File: src/rtl/ex_mdu_stage_if.sv
// Request/response bundle between the EX-stage issue logic and the multiply/divide unit.
// master = issuing side, slave = the unit.
interface ex_mdu_stage_if #(
  parameter int XLEN = 32,
  parameter int RD_W = 5
);
  logic            flush;
  logic            in_valid;
  logic            in_ready;
  logic [2:0]      funct3;
  logic [XLEN-1:0] opr_a;
  logic [XLEN-1:0] opr_b;
  logic [RD_W-1:0] rd_in;
  logic            out_valid;
  logic            out_ready;
  logic [XLEN-1:0] out_res;
  logic [RD_W-1:0] out_rd;
  logic            busy;

  modport master (
    output flush, in_valid, funct3, opr_a, opr_b, rd_in, out_ready,
    input  in_ready, out_valid, out_res, out_rd, busy
  );

  modport slave (
    input  flush, in_valid, funct3, opr_a, opr_b, rd_in, out_ready,
    output in_ready, out_valid, out_res, out_rd, busy
  );
endinterface

File: src/rtl/ex_mdu_stage.sv
// Iterative RV32M/RV64M multiply/divide unit: shift-add multiply, restoring divide, one bit per cycle.
// Optional macro MDU_FAST_MUL_EN replaces the iterative multiply with a single-cycle multiplier.
module ex_mdu_stage #(
  parameter int XLEN = 32,
  parameter int RD_W = 5
) (
  input  logic           clk,
  input  logic           rst_n,
  ex_mdu_stage_if.slave  mdu
);
  localparam int            CW   = $clog2(XLEN + 1);
  localparam logic [CW-1:0] LAST = CW'(XLEN);

  typedef enum logic [1:0] {IDLE, MUL, DIV, DONE} state_e;
  state_e state, state_n;

  logic [CW-1:0]     cnt;
  logic [2*XLEN-1:0] acc;
  logic [XLEN-1:0]   a_mag, b_mag, res;
  logic [1:0]        fn;
  logic [RD_W-1:0]   rd;
  logic              sa, sb, quick;

  // ---- accept-side decode ----
  logic            sgn_a_op, sgn_b_op, in_sa, in_sb;
  logic [XLEN-1:0] a_abs, b_abs, spc_res;
  logic            div_zero, div_ovf, div_spc;

  always_comb begin
    sgn_a_op = mdu.funct3[2] ? ~mdu.funct3[0]
                             : (mdu.funct3[1:0] == 2'b01 || mdu.funct3[1:0] == 2'b10);
    sgn_b_op = mdu.funct3[2] ? ~mdu.funct3[0] : (mdu.funct3[1:0] == 2'b01);
    in_sa    = sgn_a_op & mdu.opr_a[XLEN-1];
    in_sb    = sgn_b_op & mdu.opr_b[XLEN-1];
    a_abs    = in_sa ? -mdu.opr_a : mdu.opr_a;
    b_abs    = in_sb ? -mdu.opr_b : mdu.opr_b;
    div_zero = (mdu.opr_b == '0);
    div_ovf  = ~mdu.funct3[0] && (mdu.opr_a == {1'b1, {(XLEN-1){1'b0}}}) && (mdu.opr_b == '1);
    div_spc  = div_zero | div_ovf;
    if (div_zero) spc_res = mdu.funct3[1] ? mdu.opr_a : '1;
    else          spc_res = mdu.funct3[1] ? '0 : mdu.opr_a;
  end

`ifdef MDU_FAST_MUL_EN
  logic signed [2*XLEN+1:0] fprod;
  logic [XLEN-1:0]          fast_res;
  always_comb begin
    fprod    = $signed({in_sa, mdu.opr_a}) * $signed({in_sb, mdu.opr_b});
    fast_res = (mdu.funct3[1:0] == 2'b00) ? fprod[XLEN-1:0] : fprod[2*XLEN-1:XLEN];
  end
`else
  logic [XLEN:0]     mul_sum;
  logic [2*XLEN-1:0] mul_p;
  logic [XLEN-1:0]   mul_res;
  // acc = {partial sum, remaining multiplier bits}; each step adds and shifts right once
  always_comb begin
    mul_sum = {1'b0, acc[2*XLEN-1:XLEN]} + (acc[0] ? {1'b0, a_mag} : '0);
    mul_p   = (sa ^ sb) ? -acc : acc;
    mul_res = (fn == 2'b00) ? mul_p[XLEN-1:0] : mul_p[2*XLEN-1:XLEN];
  end
`endif

  // acc = {remainder, dividend/quotient}; shift left, trial-subtract divisor
  logic [2*XLEN:0] div_sh;
  logic [XLEN:0]   div_sub;
  logic [XLEN-1:0] quo, rem, div_res;
  always_comb begin
    div_sh  = {acc, 1'b0};
    div_sub = div_sh[2*XLEN:XLEN] - {1'b0, b_mag};
    quo     = (sa ^ sb) ? -acc[XLEN-1:0] : acc[XLEN-1:0];
    rem     = sa ? -acc[2*XLEN-1:XLEN] : acc[2*XLEN-1:XLEN];
    div_res = fn[1] ? rem : quo;
  end

  // ---- control ----
  always_ff @(posedge clk) begin
    if (!rst_n) state <= IDLE;
    else        state <= state_n;
  end

  always_comb begin
    state_n = state;
    case (state)
      IDLE: if (mdu.in_valid) begin
`ifdef MDU_FAST_MUL_EN
        // fast multiply parks one cycle in DIV with quick set, like the divide special cases
        state_n = DIV;
`else
        state_n = mdu.funct3[2] ? DIV : MUL;
`endif
      end
      MUL:     if (cnt == LAST) state_n = DONE;
      DIV:     if (quick || cnt == LAST) state_n = DONE;
      DONE:    if (mdu.out_ready) state_n = IDLE;
      default: state_n = IDLE;
    endcase
    if (mdu.flush) state_n = IDLE;
  end

  // ---- datapath ----
  always_ff @(posedge clk) begin
    if (!rst_n) begin
      cnt   <= '0;
      acc   <= '0;
      a_mag <= '0;
      b_mag <= '0;
      res   <= '0;
      fn    <= '0;
      rd    <= '0;
      sa    <= 1'b0;
      sb    <= 1'b0;
      quick <= 1'b0;
    end else if (!mdu.flush) begin
      case (state)
        IDLE: if (mdu.in_valid) begin
          fn    <= mdu.funct3[1:0];
          rd    <= mdu.rd_in;
          sa    <= in_sa;
          sb    <= in_sb;
          a_mag <= a_abs;
          b_mag <= b_abs;
          cnt   <= '0;
          acc   <= {{XLEN{1'b0}}, (mdu.funct3[2] ? a_abs : b_abs)};
`ifdef MDU_FAST_MUL_EN
          quick <= ~mdu.funct3[2] | div_spc;
          if (!mdu.funct3[2])  res <= fast_res;
          else if (div_spc)    res <= spc_res;
`else
          quick <= mdu.funct3[2] & div_spc;
          if (mdu.funct3[2] && div_spc) res <= spc_res;
`endif
        end
`ifndef MDU_FAST_MUL_EN
        MUL: begin
          if (cnt == LAST) res <= mul_res;
          else begin
            acc <= {mul_sum, acc[XLEN-1:1]};
            cnt <= cnt + CW'(1);
          end
        end
`endif
        DIV: if (!quick) begin
          if (cnt == LAST) res <= div_res;
          else begin
            if (!div_sub[XLEN]) acc <= {div_sub[XLEN-1:0], div_sh[XLEN-1:1], 1'b1};
            else                acc <= div_sh[2*XLEN-1:0];
            cnt <= cnt + CW'(1);
          end
        end
        default: ;
      endcase
    end
  end

  assign mdu.in_ready  = (state == IDLE);
  assign mdu.busy      = (state != IDLE);
  assign mdu.out_valid = (state == DONE);
  assign mdu.out_res   = res;
  assign mdu.out_rd    = rd;
endmodule

File: src/flat_wrapper.sv
// flat-port wrapper written by rule: the top's interface ports become plain ports
module ex_mdu_stage_flat 
#(
  parameter int XLEN = 32,
  parameter int RD_W = 5
)
  (clk, rst_n, mdu_flush, mdu_in_valid, mdu_funct3, mdu_opr_a, mdu_opr_b, mdu_rd_in, mdu_out_ready, mdu_in_ready, mdu_out_valid, mdu_out_res, mdu_out_rd, mdu_busy);
  ex_mdu_stage_if #(.XLEN(XLEN), .RD_W(RD_W)) mdu_i ();
  input  logic clk;
  input  logic rst_n;
  input wire logic [$bits(mdu_i.flush)-1:0] mdu_flush;
  input wire logic [$bits(mdu_i.in_valid)-1:0] mdu_in_valid;
  input wire logic [$bits(mdu_i.funct3)-1:0] mdu_funct3;
  input wire logic [$bits(mdu_i.opr_a)-1:0] mdu_opr_a;
  input wire logic [$bits(mdu_i.opr_b)-1:0] mdu_opr_b;
  input wire logic [$bits(mdu_i.rd_in)-1:0] mdu_rd_in;
  input wire logic [$bits(mdu_i.out_ready)-1:0] mdu_out_ready;
  output wire logic [$bits(mdu_i.in_ready)-1:0] mdu_in_ready;
  output wire logic [$bits(mdu_i.out_valid)-1:0] mdu_out_valid;
  output wire logic [$bits(mdu_i.out_res)-1:0] mdu_out_res;
  output wire logic [$bits(mdu_i.out_rd)-1:0] mdu_out_rd;
  output wire logic [$bits(mdu_i.busy)-1:0] mdu_busy;
  assign mdu_i.flush = mdu_flush;
  assign mdu_i.in_valid = mdu_in_valid;
  assign mdu_i.funct3 = mdu_funct3;
  assign mdu_i.opr_a = mdu_opr_a;
  assign mdu_i.opr_b = mdu_opr_b;
  assign mdu_i.rd_in = mdu_rd_in;
  assign mdu_i.out_ready = mdu_out_ready;
  assign mdu_in_ready = mdu_i.in_ready;
  assign mdu_out_valid = mdu_i.out_valid;
  assign mdu_out_res = mdu_i.out_res;
  assign mdu_out_rd = mdu_i.out_rd;
  assign mdu_busy = mdu_i.busy;
  ex_mdu_stage #(.XLEN(XLEN), .RD_W(RD_W)) u_core (.clk(clk), .rst_n(rst_n), .mdu(mdu_i));
endmodule
File: config.mk
export PLATFORM = asap7
export DESIGN_NAME = ex_mdu_stage_flat
export DESIGN_NICKNAME = d
export VERILOG_FILES = /design/src/rtl/ex_mdu_stage_if.sv /design/src/rtl/ex_mdu_stage.sv /design/src/flat_wrapper.sv
export SDC_FILE = /design/constraint.sdc
export NUM_CORES = 1
export LEC_CHECK = 0
export BUFFER_PORTS_ARGS = -buffer_cell BUFx4_ASAP7_75t_R
export CORE_MARGIN = 1
export CORE_UTILIZATION = 57
export CORNER = WC
export DETAILED_ROUTE_END_ITERATION = 16
export PLACE_DENSITY = 0.86
export RECOVER_POWER = 100
export SYNTH_ARGS = -nofsm -noshare
export SYNTH_HDL_FRONTEND = slang
export SYNTH_SLANG_ARGS = --single-unit
File: constraint.sdc
# times in ps, capacitances in fF
create_clock -name clk -period 1100 [get_ports clk]
set_input_delay 220 -clock clk [delete_from_list [all_inputs] [get_ports clk]]
set_output_delay 220 -clock clk [all_outputs]
set_load 2 [all_outputs]
==> out/results.txt, run 1 <==
Max H-tree Level: 4
Final min period: 976.1 ps
final RePlAce weighted congestion: 0.6974
CP Cell Sequence: AND5x1 -> AND5x1 -> AND5x1 -> AND3x1 -> AND3x1 -> AO21x1 -> XNOR2x2 -> OA21x2 -> AO21x1 -> AO221x1 -> OA211x2
CTS Sinks: 178
detailed placement HPWL: 6247 um
GRT overflow: 0
hold slack: 101.2 ps
CP Max Fanout: 19
count leader, synth: BUFx2
peak supply drop: 1151 uV
core box area: 515.6 sq um
Root Driver: BUFx8
final hold vios: 0
Rel. slew slack: -0.7396
layout cell share with drive strength beyond 1: 0.4745
most used routing layer: M2
worst min-delay path class: reg2reg
largest area contributor in the netlist: DFFHQNx1
setup TNS: 0 ps
DRC: 0
outcome: finished, violations left
library cells used by synthesis: 39
I/O Buffers: 116
clk_skew: 17.22 ps
Routed WL per cell: 3.164 um
Synth warnings: 1
fin crit share: 0.8874
post-synth top area share: 0.1755
Post-synth top cells: BUFx2 (345), XNOR2x2 (251), OA211x2 (206), DFFHQNx1 (178), AO21x1 (169)
die width: 24.78 um
Post-synth ARST share: 0
worst endpoint required time: 1212 ps
Main synth FF type: DFFHQNx1
Starting Density: 0.5736
fillers: 2461
Mapped Area: 295.8 sq um
CP max-delay cell: DFFHQNx1
CTS tree: built
post-synthesis sequential area ratio: 0.1755
Skew-Pair Late Insertion Delay: 129 ps
most used cell, CP: AND5x1
CP Class: reg2reg
final-report max-slew violation count: 154
aggregate global-route resource usage: 0.1566
num ports: 117
#FFs+latches synth: 178
Synth-to-Final Area Change: 1.035%
max cap viols: 0
syn avg cell area: 0.1149 sq um
Vias/cell: 9.377
clock buffer count from CTS: 17
M4 GRT Util: 0.05702
Pre-Repair DR Iteration Count: 5
synth top area cells: DFFHQNx1 (18%), XNOR2x2 (14%), BUFx2 (8.5%)
M3 global-route usage: 0.3233
Die ar.: 614.0 sq um
Die Y: 24.78 um
vias in the first global route: 20900
CP arrival: 1089 ps
pwr dens: 2294 mW/mm^2
flop-to-flop setup slack: 124 ps
Lkg Pwr: 3818 nW
actual slew at the worst max-slew pin: 556.7 ps
pin count of the biggest net entering global routing: 85
# diodes: 0
final antenna-violating net count: 0
Vias: 24220
Mapped Cells: 2575
maximum buffer depth of the clock tree: 2
Std-Cell Rows: 84
M2 Use GR: 0.3336
DRT Wirelength: 8173 um
Setup Fix Bufs, Post-CTS: 0
Final setup violation count: 0
f_max: 1024 MHz
Starting DRT DRC Count: 865
Synthesized Nets: 2654
Reg clk slew, reported paths: 22 ps
first-pass GRT wire length: 11960 um
Worst path max stage delay: 181 ps
failing checks: slew limit
RSZ-0062 raised after global routing: no
CP Capture Type: flip-flop
CTS Hold Buffers Added: 0
post_cts resized: 0
Startpoint Class: flip-flop
Final nets: 2481
## power breakdown
group	leakage [nW]	internal (W)	switching (W)
logic	3180	0.000168	0.000146
registers	480	0.000167	0.0000215
clock network	162	0.000105	0.0000737
total	3820	0.000440	0.000241
## area by class of cell
class / count / area (sq um) / area share
multi-input cells: 1875 / 210.6 / 0.7047
flip-flops and latches: 178 / 51.93 / 0.1738
repair buffers: 162 / 15.37 / 0.05142
inverters: 168 / 7.363 / 0.02464
clock buffers: 20 / 6.386 / 0.02137
well taps: 168 / 4.899 / 0.01639
clock inverters: 12 / 2.304 / 0.007709
## sequential cells by signal, indices dropped and copies added (netlist names), 2 cells and up
register            cells
u_core.mdu.out_res     32
u_core.state            2
u_core.b_mag           32
u_core.cnt              6
u_core.mdu.out_rd       5
u_core.a_mag           32
u_core.acc             64
u_core.fn               2
## critical path: cells and delay by family, from the launching register on
kind             cells  cell delay (ps)
flip-flops           1              181
AO/OA/AOI/OAI        5              234
XOR/XNOR             1               58
AND/OR/NAND/NOR      5              486
## worst paths after layout
kind	start	to	cells after the start
max reg2reg	u_core.acc[0]$_SDFFE_PN0P_	u_core.mdu.out_res[15]$_SDFFE_PN0P_	11
max	u_core.acc[0]$_SDFFE_PN0P_	u_core.mdu.out_res[15]$_SDFFE_PN0P_	11
min reg2reg	u_core.mdu.out_res[24]$_SDFFE_PN0P_	u_core.mdu.out_res[24]$_SDFFE_PN0P_	1
min	u_core.mdu.out_res[24]$_SDFFE_PN0P_	u_core.mdu.out_res[24]$_SDFFE_PN0P_	1
## per-stage QoR
| step | worst slack [ps] | util | total power (W) | instance area [sq um] | instances |
|---|---|---|---|---|---|
| finish | 123.9 | 0.5796 | 0.0006854 | 298.8 | 2583 |
| global route | 121.0 | 0.5796 | 0.0006977 | 298.8 | 2583 |
| CTS | 192.2 | 0.5801 | 0.0006767 | 299.1 | 2583 |
| detailed placement | 125.0 | 0.5633 | 0.0005023 | 290.4 | 2551 |
| global placement | 132.2 | 0.5633 | 0.0004987 | 290.4 | 2551 |
| floorplan | 2.399 | - | 0.0004676 | 295.8 | 2575 |
## cells by family after synthesis
group / Yosys count / synth area share
AO/OA/AOI/OAI: 742 / 0.2870
XOR/XNOR: 286 / 0.1551
AND/OR/NAND/NOR: 769 / 0.2348
flip-flops: 178 / 0.1755
adder cells (fa/ha/maj): 78 / 0.03510
buffers and inverters: 522 / 0.1125
## layout by cell type (no fill, tap or decap), types with 20 or more instances in the layout
cell | synthesis | final
AND2x2 | 139 | 139
AND3x1 | 100 | 100
AND4x1 | 38 | 38
AO21x1 | 169 | 169
AO221x1 | 50 | 50
AO22x1 | 40 | 40
AO32x1 | 20 | 20
AOI211x1 | 20 | 20
AOI21x1 | 30 | 30
BUFx2 | 345 | 41
BUFx4 | 0 | 115
DFFHQNx1 | 178 | 176
INVx1 | 168 | 167
MAJx2 | 76 | 76
NAND2x1 | 160 | 160
NOR2x1 | 77 | 77
OA211x2 | 206 | 206
OA21x2 | 148 | 148
OAI21x1 | 27 | 27
OR2x2 | 72 | 72
OR3x1 | 121 | 121
OR4x1 | 28 | 28
XNOR2x2 | 251 | 251
XOR2x2 | 35 | 35
## routing by layer
layer / up-vias / routed length, um / part of all wire
M3: 2399 / 4017 / 0.49
M6: 0 / 11 / 0.0013
M1: 8584 / - / -
M4: 333 / 1305 / 0.16
M7: - / 0 / 0
M5: 12 / 357 / 0.044
M2: 12890 / 2481 / 0.30
Note: power is estimated with default switching activity, not from simulation.
==> inputs of run 2 (changes only) <==
--- a/config.mk
+++ b/config.mk
@@ -7,10 +7,10 @@
 export LEC_CHECK = 0
 export BUFFER_PORTS_ARGS = -buffer_cell BUFx4_ASAP7_75t_R
 export CORE_MARGIN = 1
-export CORE_UTILIZATION = 57
+export CORE_UTILIZATION = 65
 export CORNER = WC
 export DETAILED_ROUTE_END_ITERATION = 16
-export PLACE_DENSITY = 0.86
+export PLACE_DENSITY = 0.92
 export RECOVER_POWER = 100
 export SYNTH_ARGS = -nofsm -noshare
 export SYNTH_HDL_FRONTEND = slang
==> constraint.sdc (replaced) <==
# times in ps, capacitances in fF
create_clock -name clk -period 1251 [get_ports clk]
set_input_delay 250.2 -clock clk [delete_from_list [all_inputs] [get_ports clk]]
set_output_delay 250.2 -clock clk [all_outputs]
set_load 2 [all_outputs]
==> out/results.txt, run 2 (synthesis results as in run 1) <==
Die ar.: 544.3 sq um (-11%)
I/O Buffers: 116 (unchanged)
area of the multi-input gates: 210.6 sq um (about the same)
die width: 23.33 um (-5.8%)
CTS Sinks: 178 (unchanged)
first-pass GRT wire length: 11810 um (-1.2%)
Startpoint Class: flip-flop
clock buffer count from CTS: 17 (unchanged)
Switching Share: 0.3415 (-0.01064)
Std-Cell Rows: 78 (-7.1%)
detailed placement HPWL: 6041 um (-3.3%)
reg2reg start: u_core.acc[0]$_SDFFE_PN0P_
setup ws final: 174.8 ps (+50.96 ps)
core box area: 448.1 sq um (-13%)
CP Max Fanout: 27 (+8)
pin count of the biggest net entering global routing: 88 (+3.5%)
Vias/cell: 9.519 (+1.5%)
CP Capture Type: flip-flop
Setup Fix Bufs, Post-CTS: 0 (unchanged)
Root Driver: BUFx8
Pre-Repair DR Iteration Count: 5 (unchanged)
pwr dens: 2049 mW/mm^2 (-11%)
Power Total: 0.0006081 W (-11%)
M2 WL: 2272 um (-8.4%)
num ports: 117 (unchanged)
Starting DRT DRC Count: 757 (-12%)
vias in the first global route: 21160 (+1.3%)
aggregate global-route resource usage: 0.1741 (+0.01748)
layout cell share with drive strength beyond 1: 0.4719 (-0.002624)
Clock power frac: 0.266 (+0.005)
worst min-delay path class: reg2reg
worst endpoint required time: 1356 ps (+143 ps)
Routed WL per cell: 3.145 um (-0.62%)
setup TNS: 0 ps (unchanged)
final antenna-violating net count: 0 (unchanged)
Final min period: 1076 ps (+100.0 ps)
commonest non-fill, non-tap cell in the layout: XNOR2x2
Rel. slew slack: -0.6935 (+0.04609)
failing checks: slew limit
Util after Layout: 0.6625 (+0.08293)
DRC: 0 (unchanged)
CP arrival: 1181 ps (+93 ps)
GRT overflow: 0 (unchanged)
actual slew at the worst max-slew pin: 541.9 ps (-14.75 ps)
final RePlAce weighted congestion: 0.6691 (-4.1%)
internal power: 0.0003967 W (-9.9%)
most frequent cells in the layout: XNOR2x2 (251), OA211x2 (206), DFFHQNx1 (176)
Final nets: 2469 (-0.48%)
CTS Hold Buffers Added: 0 (unchanged)
outcome: finished, violations left
max cap viols: 0 (unchanged)
fin crit share: 0.8602 (-0.02714)
Seq pwr share: 0.276 (about the same)
DRT Wirelength: 8047 um (-1.5%)
combinational share of power: 0.457 (-0.006)
Reg2Reg Depth: 11 (unchanged)
WHS Endpoint: u_core.mdu.out_res[24]$_SDFFE_PN0P_
maximum buffer depth of the clock tree: 2 (unchanged)
M3 wire length: 3947 um (-1.7%)
# diodes: 0 (unchanged)
Biggest register: u_core.acc
f_max: 929.2 MHz (-9.3%)
worst reg2reg endpoint: u_core.mdu.out_res[12]$_SDFFE_PN0P_
CP Class: reg2reg
fillers: 2060 (-16%)
Starting Density: 0.6601 (+0.08646)
Largest register FFs: 64 (unchanged)
Reg clk slew, reported paths: 22 ps (about the same)
final-report max-slew violation count: 290 (+88%)
peak supply drop: 1281 uV (+11%)
hold_sp: u_core.mdu.out_res[24]$_SDFFE_PN0P_
Final setup violation count: 0 (unchanged)
final hold vios: 0 (unchanged)
M4 wire length: 1377 um (+5.5%)
clk_skew: 9.318 ps (-7.901 ps)
dpl ws: 188.7 ps (+63.73 ps)
Die Y: 23.33 um (-5.8%)
CTS tree: built
Vias: 24360 (+0.58%)
Skew-Pair Late Insertion Delay: 120 ps (-9 ps)
Max H-tree Level: 4 (unchanged)
WHS Path Cells: 1 (unchanged)
flop-to-flop setup slack: 175 ps (+51 ps)
post_cts resized: 0 (unchanged)
Synth-to-Final Area Change: 0.3648%
RSZ-0062 raised after global routing: no
Lkg Pwr: 3809 nW (-0.24%)
switching power: 0.0002077 W (-14%)
Sequential Area: 51.93 sq um (unchanged)
run 2: cell count changes in the layout (fill, tap and decap cells not counted), sizes merged:
cell	previous run	this run
BUF	182	176
CKINVDC	5	0
INV	175	174
run 2: power by group through the flow:
stage	registers, W	logic [W]	clock network (W)
final	0.000168	0.000278	0.000162
after global routing	0.000168	0.000284	0.000165
after CTS	0.000167	0.000271	0.000161
after detailed placement	0.000171	0.000270	0
after global placement	0.000171	0.000266	0
after floorplan	0.000159	0.000253	0
run 2: worst max path at each step:
stage / from / end / slack, ps / depth (start not counted)
2_1_floorplan: u_core.acc[0]$_SDFFE_PN0P_ / u_core.acc[59]$_SDFFE_PN0P_ / 134 / 23
3_3_place_gp: mdu_opr_a[4] / u_core.mdu.out_res[16]$_SDFFE_PN0P_ / 204 / 13
3_5_place_dp: mdu_opr_a[3] / u_core.mdu.out_res[16]$_SDFFE_PN0P_ / 189 / 13
4_1_cts: u_core.acc[0]$_SDFFE_PN0P_ / u_core.mdu.out_res[12]$_SDFFE_PN0P_ / 298 / 11
5_1_grt: u_core.acc[0]$_SDFFE_PN0P_ / u_core.mdu.out_res[12]$_SDFFE_PN0P_ / 171 / 11
6_report: u_core.acc[0]$_SDFFE_PN0P_ / u_core.mdu.out_res[12]$_SDFFE_PN0P_ / 175 / 11
run 2: worst max-delay path, cell delays in order, from the launching register on:
cell,delay (ps)
DFFHQNx1,222
AND5x1,128
AND5x1,114
AND5x1,104
AND3x1,62
AND3x1,134
AO21x1,62
XNOR2x2,55
AO22x1,39
AO22x1,46
AO21x1,37
OA211x2,49
run 2: layer usage:
layer / up-vias / share of wire / global-route usage
M1: 8560 / - / -
M2: 12750 / 0.28 / 0.3693
M3: 2647 / 0.49 / 0.3605
M4: 390 / 0.17 / 0.05673
M5: 11 / 0.055 / 0.06124
M6: 0 / 0.00075 / 0
M7: - / 0 / 0
run 2: per-stage QoR:
| step | hold slack, ps | area (sq um) | std cells |
|---|---|---|---|
| 6_report | 101.3 | 296.8 | 2559 |
| 3_3_place_gp | 98.98 | 289.1 | 2527 |
| 2_1_floorplan | 86.06 | 295.8 | 2575 |
| 3_5_place_dp | 99.42 | 289.1 | 2527 |
| 5_1_grt | 104.7 | 296.8 | 2559 |
| 4_1_cts | 100.2 | 297.1 | 2559 |
run 2: final cells by class:
cell class | instances | share of cell area
Clock buffer | 26 | 0.02495
Clock inverter | 6 | 0.002014
Inverter | 168 | 0.02475
Multi-Input combinational cell | 1875 | 0.7094
Sequential cell | 178 | 0.1750
Tap cell | 156 | 0.01532
Timing Repair Buffer | 150 | 0.04858
